### src/rtl/mic1_shift_pkg.sv
// mic1_shift_pkg
//   Shared types for the MIC-1 shift sequencer: shifter SET encoding,
//   sequencer state encoding and the datapath width.
package mic1_shift_pkg;

    localparam int DATA_W = 32;

    // Shifter SET encoding; SH_RSVD is never driven to the shifter.
    typedef enum logic [1:0] {
        SH_PASS = 2'b00,
        SH_SLL8 = 2'b01,
        SH_SRA1 = 2'b10,
        SH_RSVD = 2'b11
    } shift_op_t;

    typedef enum logic [1:0] {
        IDLE = 2'b00,
        RUN  = 2'b01,
        DONE = 2'b10
    } seq_state_t;

endpackage

### src/rtl/shift_sequencer_shifter.sv
// shift_sequencer_shifter
//   Single-step MIC-1 shifter (purely combinational).
// Ports
//   i_alu_out  in   DATA_W  value to shift
//   i_set      in   2       SET code: pass / SLL8 / SRA1 (reserved passes through)
//   o_shift    out  DATA_W  shifted value
module shift_sequencer_shifter
    import mic1_shift_pkg::*;
(
    input  logic [DATA_W-1:0] i_alu_out,
    input  shift_op_t         i_set,
    output logic [DATA_W-1:0] o_shift
);

    logic signed [DATA_W-1:0] w_in_s;

    assign w_in_s = i_alu_out;

    always_comb begin
        o_shift = i_alu_out;
        case (i_set)
            SH_SLL8: o_shift = {i_alu_out[DATA_W-9:0], 8'h00};
            SH_SRA1: o_shift = w_in_s >>> 1;
            default: o_shift = i_alu_out;
        endcase
    end

endmodule

### src/rtl/shift_sequencer.sv
// shift_sequencer
//   Multi-cycle controller around the single-step MIC-1 shifter. A request
//   loads an accumulator which is fed back through the shifter once per
//   cycle until the repeat count runs out (or, with EARLY_EXIT, until further
//   passes can no longer change it). The result is returned over a
//   valid/ready response port.
// Parameters
//   CNT_W       width of the repeat count
//   EARLY_EXIT  1: stop as soon as the accumulator reaches a fixed point
// Ports
//   CLK, RST               clock (rising edge), asynchronous active-high reset
//   REQ_VALID/REQ_READY    request handshake; REQ_READY only in IDLE
//   REQ_OP/REQ_DATA/REQ_CNT shift code, operand, number of passes
//   RSP_VALID/RSP_READY    response handshake
//   RSP_DATA/RSP_ERR       result (held while waiting), reserved-op flag
//   BUSY                   high whenever not IDLE
module shift_sequencer
    import mic1_shift_pkg::*;
#(
    parameter int CNT_W      = 5,
    parameter bit EARLY_EXIT = 1'b1
) (
    input  logic              CLK,
    input  logic              RST,
    input  logic              REQ_VALID,
    output logic              REQ_READY,
    input  logic [1:0]        REQ_OP,
    input  logic [DATA_W-1:0] REQ_DATA,
    input  logic [CNT_W-1:0]  REQ_CNT,
    output logic              RSP_VALID,
    input  logic              RSP_READY,
    output logic [DATA_W-1:0] RSP_DATA,
    output logic              RSP_ERR,
    output logic              BUSY
);

    seq_state_t        r_state;
    logic [DATA_W-1:0] r_acc;
    logic [CNT_W-1:0]  r_cnt;
    shift_op_t         r_op;
    logic              r_err;
    logic              r_req_ready;
    logic              r_rsp_valid;
    logic [DATA_W-1:0] r_rsp_data;
    logic              r_rsp_err;
    logic              r_busy;

    shift_op_t         w_set;
    shift_op_t         w_req_op;
    logic [DATA_W-1:0] w_shift;
    logic              w_exit;

    // Shifter sees a real op only while running; RSVD never reaches RUN.
    assign w_set    = (r_state == RUN) ? r_op : SH_PASS;
    assign w_req_op = shift_op_t'(REQ_OP);

    shift_sequencer_shifter u_shifter (
        .i_alu_out (r_acc),
        .i_set     (w_set),
        .o_shift   (w_shift)
    );

    // Fixed points: SLL8 sticks at 0, SRA1 sticks at 0 or all-ones.
    assign w_exit = EARLY_EXIT &&
                    (((r_op == SH_SLL8) && (w_shift == '0)) ||
                     ((r_op == SH_SRA1) && ((w_shift == '0) || (w_shift == '1))));

    always_ff @(posedge CLK or posedge RST) begin
        if (RST) begin
            r_state     <= IDLE;
            r_acc       <= '0;
            r_cnt       <= '0;
            r_op        <= SH_PASS;
            r_err       <= 1'b0;
            r_req_ready <= 1'b1;
            r_rsp_valid <= 1'b0;
            r_rsp_data  <= '0;
            r_rsp_err   <= 1'b0;
            r_busy      <= 1'b0;
        end else begin
            case (r_state)
                IDLE: begin
                    if (REQ_VALID) begin
                        r_acc       <= REQ_DATA;
                        r_op        <= w_req_op;
                        r_cnt       <= REQ_CNT;
                        r_req_ready <= 1'b0;
                        r_busy      <= 1'b1;
                        if (w_req_op == SH_RSVD) begin
                            r_acc       <= '0;
                            r_err       <= 1'b1;
                            r_state     <= DONE;
                            r_rsp_valid <= 1'b1;
                            r_rsp_data  <= '0;
                            r_rsp_err   <= 1'b1;
                        end else if ((w_req_op == SH_PASS) || (REQ_CNT == '0)) begin
                            r_state     <= DONE;
                            r_rsp_valid <= 1'b1;
                            r_rsp_data  <= REQ_DATA;
                            r_rsp_err   <= 1'b0;
                        end else begin
                            r_state <= RUN;
                        end
                    end
                end
                RUN: begin
                    r_acc <= w_shift;
                    r_cnt <= r_cnt - CNT_W'(1);
                    if ((r_cnt == CNT_W'(1)) || w_exit) begin
                        r_state     <= DONE;
                        r_rsp_valid <= 1'b1;
                        r_rsp_data  <= w_shift;
                        r_rsp_err   <= r_err;
                    end
                end
                DONE: begin
                    if (RSP_READY) begin
                        r_state     <= IDLE;
                        r_err       <= 1'b0;
                        r_rsp_valid <= 1'b0;
                        r_req_ready <= 1'b1;
                        r_busy      <= 1'b0;
                    end
                end
                default: begin
                    r_state     <= IDLE;
                    r_req_ready <= 1'b1;
                    r_rsp_valid <= 1'b0;
                    r_busy      <= 1'b0;
                end
            endcase
        end
    end

    assign REQ_READY = r_req_ready;
    assign RSP_VALID = r_rsp_valid;
    assign RSP_DATA  = r_rsp_data;
    assign RSP_ERR   = r_rsp_err;
    assign BUSY      = r_busy;

endmodule

### config.mk
export PLATFORM = asap7
export DESIGN_NAME = shift_sequencer
export DESIGN_NICKNAME = d
export VERILOG_FILES = /design/src/rtl/mic1_shift_pkg.sv /design/src/rtl/shift_sequencer_shifter.sv /design/src/rtl/shift_sequencer.sv
export SDC_FILE = /design/constraint.sdc
export NUM_CORES = 1
export LEC_CHECK = 0
export ABC_AREA = 0
export BUFFER_PORTS_ARGS = -buffer_cell BUFx2_ASAP7_75t_R
export CORE_ASPECT_RATIO = 0.5
export CORE_MARGIN = 2.5
export CORE_UTILIZATION = 59
export CORNER = BC
export DETAILED_ROUTE_END_ITERATION = 10
export GPL_ROUTABILITY_DRIVEN = 0
export PLACE_DENSITY_LB_ADDON = 0.08
export SYNTH_ARGS = -nofsm -noshare
export SYNTH_HDL_FRONTEND = slang
export SYNTH_SLANG_ARGS = --single-unit
### constraint.sdc
# times in ps, capacitances in fF
create_clock -name CLK -period 430 [get_ports CLK]
set_input_delay 43 -clock CLK [delete_from_list [all_inputs] [get_ports CLK]]
set_output_delay 43 -clock CLK [all_outputs]
set_load 0.5 [all_outputs]
==> impl_metrics.json, run 1 <==
{
  "die_w_um": 20.8,
  "design_area_sq_um": 84.0,
  "cts_sinks": 78,
  "initial_core_util_pct": 61.8,
  "maxSlewViolCount": 0,
  "wl_per_cell_um": 2.56,
  "fin_hold_ws_ps": 12.0,
  "seq_area_sq_um": 29.6,
  "synthArstFlopShare_pct": 100,
  "drc_errors": 0,
  "end_kind": "flop",
  "gr-usage-all-layers_pct": 8.09,
  "r2r_end": "RSP_DATA[12]",
  "synth_largest_area_cell": "DFFASRHQNx1",
  "clk_latency_ps": 48,
  "clock_skew_ps": 3.20,
  "cts_resized": 0,
  "via_per_inst": 8.29,
  "ff2ff_path_depth": 11,
  "setup_viol": 0,
  "clk_pin_slew_ps": 18,
  "min_period_ps": 402,
  "synthFlopType": "DFFASRHQNx1",
  "fin_cells": 722,
  "core_area_sq_um": 119,
  "synthesis.area_sq_um": 73.7,
  "fin_nets": 705,
  "area_delta_synth_final_pct": 13.9,
  "status": "complete, no violations",
  "synthTopCellsByArea": "DFFASRHQNx1 (40%), AOI22x1 (6.3%), OA211x2 (5.4%), AOI21x1 (5.2%), OR3x1 (5.1%)",
  "power.leakage_nw": 46.6,
  "min_from": "REQ_OP[0]",
  "hold_class": "in2reg",
  "dp_cells": 707,
  "clk_path_buf_depth": 2,
  "ant_nets": 0,
  "multi_input_area_sq_um": 37.8,
  "fin_setup_tns_ps": 0,
  "crit_buf_inv": 3,
  "worstPathRequired_ps": 463,
  "synth.most_common_cell": "DFFASRHQNx1",
  "max_stage_delay_ps": 56,
  "synthTopCellsByCount": "DFFASRHQNx1 (78), INVx1 (49), OR3x1 (43), AO21x1 (37), NAND2x1 (37)",
  "num_vias": 5984,
  "worstPathCellList": "BUFx3 -> INVx2 -> OR4x1 -> OA221x2 -> OR2x2 -> OR5x1 -> OR4x1 -> OA211x2 -> OR3x1 -> BUFx3 -> AOI22x1",
  "fin_ws_ps": 28.3,
  "r2r_slack_ps": 28,
  "relSlewSlack_pct": 49.6,
  "grt.overflow.total": 0,
  "grt_pass1_wl_mm": 2.81,
  "place_ws_ps": 39.6,
  "dr.pass1.iters": 6,
  "port_buffers": 78,
  "grt_max_degree": 45,
  "crit-reg2reg-launch": "r_op[1]",
  "whs_path_depth": 2,
  "hold-path-endpoint": "r_op[0]",
  "ys_seq_area_share_pct": 40.1,
  "cap_violations": 0,
  "grt_pass1_vias": 5062,
  "die_h_um": 12.9,
  "yosys_warnings": 1,
  "cts_buffers": 9,
  "cp_max_fo": 25,
  "finalCoreUtilization_pct": 70.4,
  "worstSetupPathType": "reg2reg",
  "avgSynthCellArea_sq_um": 0.141,
  "cp.arrival_ps": 435,
  "cts_tree": "built",
  "place_area_sq_um": 82.1,
  "critPathLaunchType": "flop",
  "netlist.area_leader.share_pct": 40.1,
  "fmax_ghz": 2.49,
  "p_per_area_nw_per_um2": 18800,
  "dp_hpwl_mm": 1.36,
  "finalHoldViolCount": 0,
  "cts_root_buf": "BUFx4",
  "ios": 79,
  "drt-total-wl_mm": 1.85,
  "drive_gt1_share_pct": 31.7,
  "cts_hold_buf": 0,
  "timing.final.crit_share_pct": 93.4,
  "power.total_mw": 1.58,
  "syn_inst": 523,
  "yosys.cell_types.count": 37,
  "critical-path-slowest-cell": "DFFASRHQNx1",
  "rsz0062_at_grt": "no",
  "irDropWorstVdd_mv": 5.86,
  "row_count": 28,
  "tightest_slew_ps": 161,
  "yosys_register_bits": 78,
  "cts_setup_buffers": 0,
  "h-tree-depth": 3,
  "antenna_cells": 0,
  "drt_iter0_drc": 238,
  "fillers": 709,
  "cpLargestDelayFamily": "simple AND/OR/NAND/NOR gates",
  "dieArea_sq_um": 268
}
-- routing by layer --
metal | global-route usage (%) | routed length [um] | up-vias
M7 | 0 | 0 | -
M6 | 0 | 0 | 0
M5 | 2.07 | 65 | 2
M4 | 3.71 | 353 | 58
M3 | 12.9 | 740 | 620
M2 | 21.1 | 687 | 3184
M1 | - | - | 2120
-- sequential cells by signal, summed over array words and instances, names as in the netlist --
signal     flops
r_acc         32
r_err          1
r_state        2
RSP_ERR        1
r_cnt          5
REQ_READY      1
r_op           2
RSP_DATA      32
RSP_VALID      1
BUSY           1
-- how the worst max path moves through the flow --
| stage | startpoint | to | slack, ps | cells after the start |
|---|---|---|---|---|
| CTS | r_op[1] | RSP_DATA[15] | 36 | 11 |
| global route | r_op[1] | RSP_DATA[15] | 16 | 11 |
| global placement | r_op[1] | RSP_DATA[12] | 46 | 11 |
| floorplan | r_op[1] | RSP_DATA[0] | 104 | 11 |
| finish | r_op[1] | RSP_DATA[12] | 28 | 11 |
| detailed placement | r_op[1] | RSP_DATA[15] | 40 | 11 |
-- where the power goes --
group          internal [mW]  switching (mW)
Clock                  0.104          0.0960
Sequential             0.383           0.102
Combinational          0.429           0.465
-- layout by cell type, fill, tap and decap left out, types with 2 or more instances in the layout --
cell	count
AND2x2	4
AND3x1	9
AND4x1	9
AND5x1	5
AO21x1	37
AO22x1	9
AO31x2	2
AO32x1	7
AOI21x1	33
AOI22x1	32
BUFx12	2
BUFx2	78
BUFx3	12
BUFx4	9
BUFx6f	4
BUFx8	2
DFFASRHQNx1	78
INVx1	48
INVx2	4
INVx3	2
NAND2x1	37
NOR2x1	2
OA211x2	34
OA21x2	33
OA221x2	3
OA22x2	5
OAI21x1	2
OAI22x1	2
OR2x2	13
OR3x1	43
OR4x1	13
OR5x1	8
TIEHIx1	78
-- cell type report --
type                       instances  area share (%)
clock inverter                     2           0.174
tie                               78            4.06
sequential                        78            35.2
timing repair buffer              94            8.72
inverter                          52            2.78
clock buffer                      13            2.07
multi-input combinational        349            45.0
tap                               56            1.94
-- logic make-up after synthesis --
family                    Yosys count  share of synthesized area [%]
other                               1                         0.0593
DFF                                78                           40.1
buffers and inverters              95                           8.52
AOI/OAI and AO/OA                 201                           32.4
and+or+nand+nor                   146                           18.5
xor gates and xnor gates            2                          0.455
No activity file was read; power rests on OpenSTA's default activity.
==> inputs of run 2 (changes only) <==
Settings changed: ABC_AREA 0 to 1, CORE_UTILIZATION 59 to 60, PLACE_DENSITY set to 0.83, PLACE_DENSITY_LB_ADDON 0.08 to not set.
==> impl_metrics.json, run 2 <==
{
  "status": "complete, no violations",
  "startpoint": "r_state[1]",
  "drt-total-wl_mm": 2.04,
  "cts_buffers": 9,
  "crit_end": "RSP_DATA[23]",
  "layout_commonest_cell": "NOR2x1",
  "die_h_um": 13.6,
  "via_per_inst": 6.98,
  "worstPathRequired_ps": 465,
  "port_buffers": 78,
  "clkPwrFrac_pct": 9.0,
  "cts_root_buf": "BUFx4",
  "tightest_slew_ps": 199,
  "avgSynthCellArea_sq_um": 0.117,
  "clk_latency_ps": 49,
  "cts_resized": 0,
  "power_switching_mw": 1.13,
  "synth_largest_area_cell": "DFFASRHQNx1",
  "ff2ff_path_depth": 16,
  "drive_gt1_share_pct": 14.6,
  "critPathLaunchType": "flop",
  "synthTopCellsByArea": "DFFASRHQNx1 (33%), NOR2x1 (16%), NAND2x1 (12%), NAND3x1 (8.7%), INVx1 (7.2%)",
  "h-tree-depth": 3,
  "cp.arrival_ps": 433,
  "rsz0062_at_grt": "no",
  "clk_pin_slew_ps": 19,
  "r2r_end": "RSP_DATA[23]",
  "yosys.cell_types.count": 29,
  "final_cell_mix": "NOR2x1 (159), INVx1 (145), NAND2x1 (122)",
  "setup_viol": 0,
  "irDropWorstVdd_mv": 6.73,
  "grt_pass1_vias": 6228,
  "finalHoldViolCount": 0,
  "relSlewSlack_pct": 37.8,
  "drt_iter0_drc": 173,
  "synth.most_common_cell": "NOR2x1",
  "grt.overflow.total": 0,
  "power_frac_comb_pct": 64.1,
  "cts_sinks": 78,
  "ios": 79,
  "fin_cells": 967,
  "hold_class": "in2reg",
  "wl_per_cell_um": 2.11,
  "yosys_warnings": 1,
  "power.total_mw": 2.14,
  "grt_max_degree": 51,
  "core_area_sq_um": 144,
  "dp_hpwl_mm": 1.57,
  "cp_max_fo": 40,
  "fin_nets": 943,
  "switching_share_pct": 52.6,
  "r2r_slack_ps": 32,
  "end_kind": "flop",
  "maxSlewViolCount": 0,
  "synthFlopType": "DFFASRHQNx1",
  "die_w_um": 22.2,
  "antenna_cells": 0,
  "cap_violations": 0,
  "row_count": 31,
  "min_period_ps": 398,
  "yosys_register_bits": 78,
  "fillers": 803,
  "timing.final.crit_share_pct": 92.5,
  "worstSetupPathType": "reg2reg",
  "dr.pass1.iters": 6,
  "netlist.area_leader.share_pct": 33.2,
  "syn_inst": 758,
  "area_delta_synth_final_pct": 12.6,
  "fmax_ghz": 2.51,
  "p_per_area_nw_per_um2": 21400,
  "ys_seq_area_share_pct": 33.2,
  "cts_hold_buf": 0,
  "power.leakage_nw": 47.5,
  "drc_errors": 0,
  "num_vias": 6752,
  "clk_path_buf_depth": 2,
  "p_seq_share_pct": 26.8,
  "synthTopCellsByCount": "NOR2x1 (160), INVx1 (146), NAND2x1 (122), DFFASRHQNx1 (78), NAND3x1 (48)",
  "cts_setup_buffers": 0,
  "ant_nets": 0,
  "synthesis.area_sq_um": 89.0,
  "gr-usage-all-layers_pct": 8.27,
  "dp_cells": 951,
  "clock_skew_ps": 3.40,
  "crit-reg2reg-launch": "r_state[1]",
  "p_int_mw": 1.01,
  "initial_core_util_pct": 61.9,
  "synthArstFlopShare_pct": 100,
  "dieArea_sq_um": 302,
  "grt_pass1_wl_mm": 3.21,
  "cts_tree": "built",
  "fin_setup_tns_ps": 0
}
-- run 2: power by group through the flow --
stage	logic, mW	registers [mW]	clock network [mW]
after floorplan	1.21	0.544	0
after global placement	1.35	0.580	0
after detailed placement	1.37	0.580	0
after CTS	1.37	0.574	0.193
after global routing	1.44	0.582	0.202
final	1.37	0.575	0.193
-- run 2: cell type report --
type	count	area (sq um)	area share [%]
timing repair buffer	98	7.67	7.65
clock inverter	4	0.335	0.335
clock buffer	12	1.46	1.46
sequential	78	29.6	29.5
tie	78	3.41	3.41
inverter	147	6.46	6.45
multi-input combinational	488	49.5	49.4
tap	62	1.81	1.80
-- run 2: cells by family (layout without fill, tap and decap cells) --
kind of cell	after synthesis	in the layout	synth area share (%)
simple gates	348	348	38.5
other cells	1	78	0.0492
compound gates	140	140	17.0
flops	78	78	33.2
buf+inv	191	261	11.2
-- run 2: through the flow --
stage / instance area (sq um) / utilization (%) / hold slack, ps / setup slack, ps
6_report: 100 / 69.7 / 9.09 / 32.1
5_1_grt: 100 / 69.7 / 6.50 / 27.5
4_1_cts: 100 / 69.7 / 8.02 / 48.4
3_5_place_dp: 98.4 / 68.5 / 38.6 / 51.7
3_3_place_gp: 98.4 / 68.5 / 38.8 / 59.0
2_1_floorplan: 92.3 / - / 37.0 / 105
-- run 2: how the worst min path moves through the flow --
stage | startpoint | end | cells past startpoint
4_1_cts | REQ_OP[1] | r_op[1] | 2
2_1_floorplan | BUSY | BUSY | 1
3_3_place_gp | BUSY | BUSY | 1
6_report | REQ_OP[1] | r_op[1] | 2
5_1_grt | REQ_OP[1] | r_op[1] | 2
3_5_place_dp | BUSY | BUSY | 1
-- run 2: critical path, stage by stage (launching register included) --
cell and delay (ps):
DFFASRHQNx1 51, INVx1 27, NOR2x2 28, BUFx6f 37
NAND3x1 36, NAND2x1 11, NOR2x1 10, NAND2x1 8
NOR2x1 9, NAND2x1 8, NOR2x1 10, NAND2x1 11
OAI21x1 16, OAI21x1 31, BUFx6f 31, BUFx3 23
OAI21x1 11
-- run 2: layer usage --
layer,GRT usage [%],routed length (um)
M7,0,0
M4,3.23,317
M2,20.0,771
M3,15.2,886
M6,0,0
M5,1.95,67
==> inputs of run 3 (changes only) <==
Settings changed: GPL_ROUTABILITY_DRIVEN 0 to not set, RECOVER_POWER set to 25.
Clock period 430 ps to 450 ps, I/O delays scaled along.
==> impl_metrics.json, run 3 (synthesized netlist as in run 2, its figures left out) <==
{
  "num_vias": 6713,
  "dieArea_sq_um": 302,
  "place.gp.congestion": 0.569,
  "h-tree-depth": 3,
  "cts_resized": 0,
  "clk_latency_ps": 48,
  "tightest_slew_ps": 333,
  "min_period_ps": 401,
  "area_delta_synth_final_pct": 12.1,
  "die_w_um": 22.2,
  "drive_gt1_share_pct": 13.9,
  "antenna_cells": 0,
  "drc_errors": 0,
  "critPathLaunchType": "flop",
  "port_buffers": 78,
  "initial_core_util_pct": 61.9,
  "finalHoldViolCount": 0,
  "fin_setup_tns_ps": 0,
  "cts_root_buf": "BUFx4",
  "irDropWorstVdd_mv": 7.16,
  "final_cell_mix": "NOR2x1 (159), INVx1 (146), NAND2x1 (122)",
  "maxSlewViolCount": 51,
  "grt_pass1_vias": 6012,
  "end_kind": "flop",
  "cts_setup_buffers": 0,
  "p_per_area_nw_per_um2": 20400,
  "timing.final.crit_share_pct": 89.1,
  "status": "finished with violations",
  "drt_iter0_drc": 220,
  "busiest_layer": "M2",
  "ios": 79,
  "p_int_uw": 961,
  "cts_hold_buf": 0,
  "cts_tree": "built",
  "cp_max_fo": 22,
  "drt-total-wl_mm": 2.00,
  "power_frac_comb_pct": 63.9,
  "cts_sinks": 78,
  "gr-usage-all-layers_pct": 8.06,
  "cp.arrival_ps": 437,
  "worstSetupPathType": "reg2reg",
  "relSlewSlack_pct": -4.06,
  "layout_commonest_cell": "NOR2x1",
  "power_switching_mw": 1.07,
  "grt_pass1_wl_mm": 3.13,
  "clk_pin_slew_ps": 19,
  "die_h_um": 13.6,
  "switching_share_pct": 52.7,
  "dr.pass1.iters": 4,
  "core_area_sq_um": 144,
  "power.leakage_nw": 47.0,
  "grt.overflow.total": 0,
  "row_count": 31,
  "setup_viol": 0,
  "grt_use_m3_pct": 14.5,
  "rsz0062_at_grt": "no",
  "p_seq_share_pct": 27.1,
  "fin_nets": 937,
  "fmax_ghz": 2.50,
  "wl_per_cell_um": 2.08,
  "via_per_inst": 6.99,
  "worstPathRequired_ps": 486,
  "finalCoreUtilization_pct": 69.4,
  "clk_path_buf_depth": 2,
  "grt_max_degree": 51,
  "dp_hpwl_mm": 1.56,
  "use_m4_pct": 3.40,
  "cap_violations": 1,
  "violations": "max-capacitance violations, max-slew violations",
  "grtUsagem2_pct": 19.7,
  "cts_buffers": 9,
  "clkPwrFrac_pct": 9.0,
  "clock_skew_ps": 2.89,
  "ant_nets": 0,
  "hold_class": "in2reg"
}
[run 3: changes by cell type in the layout (fill, tap and decap cells not counted), sizes merged]
cell	before	now
BUF	110	104
[run 3: critical path: stages, from the launching register on]
cell and delay (ps):
DFFASRHQNx1 66, NOR2x2 41, NAND2x2 50, BUFx6f 28
NOR2x1 13, NOR2x1 11, NAND2x1 10, NAND2x1 11
NOR2x1 9, NAND2x1 12, NOR2x1 9, NAND2x1 12
AOI21x1 11, OAI21x1 23, BUFx6f 23, NAND2x1 14
OAI21x1 8
[run 3: through the flow]
stage	hold WS, ps	cell area [sq um]	setup WS (ps)	instances	power [mW]
6_report	11.0	99.7	49.2	961	2.03
5_1_grt	10.0	99.7	34.9	961	2.11
4_1_cts	10.0	99.7	58.6	961	2.03
3_5_place_dp	38.2	97.9	61.9	945	1.85
3_3_place_gp	38.6	97.9	69.6	945	1.83
2_1_floorplan	37.0	92.3	125	835	1.68
[run 3: final cells by class]
cell class / count / area [sq um]
multi-input combinational: 488 / 49.5
fill: 807 / 44.0
sequential: 78 / 29.6
timing repair buffer: 92 / 7.20
inverter: 147 / 6.44
tie: 78 / 3.41
tap: 62 / 1.81
clock buffer: 12 / 1.46
clock inverter: 4 / 0.335
[run 3: power groups by stage]
| stage | clock network [mW] | logic, mW | registers, mW |
|---|---|---|---|
| floorplan | 0 | 1.16 | 0.520 |
| global placement | 0 | 1.28 | 0.555 |
| detailed placement | 0 | 1.29 | 0.555 |
| CTS | 0.184 | 1.30 | 0.549 |
| global route | 0.191 | 1.37 | 0.558 |
| finish | 0.182 | 1.30 | 0.551 |
[run 3: path summary, 6_finish.rpt]
path	startpoint	end	slack [ps]	depth (start not counted)
min in group asynchronous	RST	RSP_DATA[5]	73	2
worst min-delay path	REQ_OP[0]	r_op[0]	11	2
worst max register to register	r_state[0]	RSP_DATA[29]	49	16
worst min register to register	BUSY	BUSY	39	1
max in group asynchronous	RST	r_acc[24]	261	3
worst max-delay path	r_state[0]	RSP_DATA[29]	49	16
[run 3: routing by layer]
metal	wire length, um	up-vias
M7	0	-
M6	0	0
M5	63	0
M4	319	53
M3	859	508
M2	760	3594
M1	-	2558
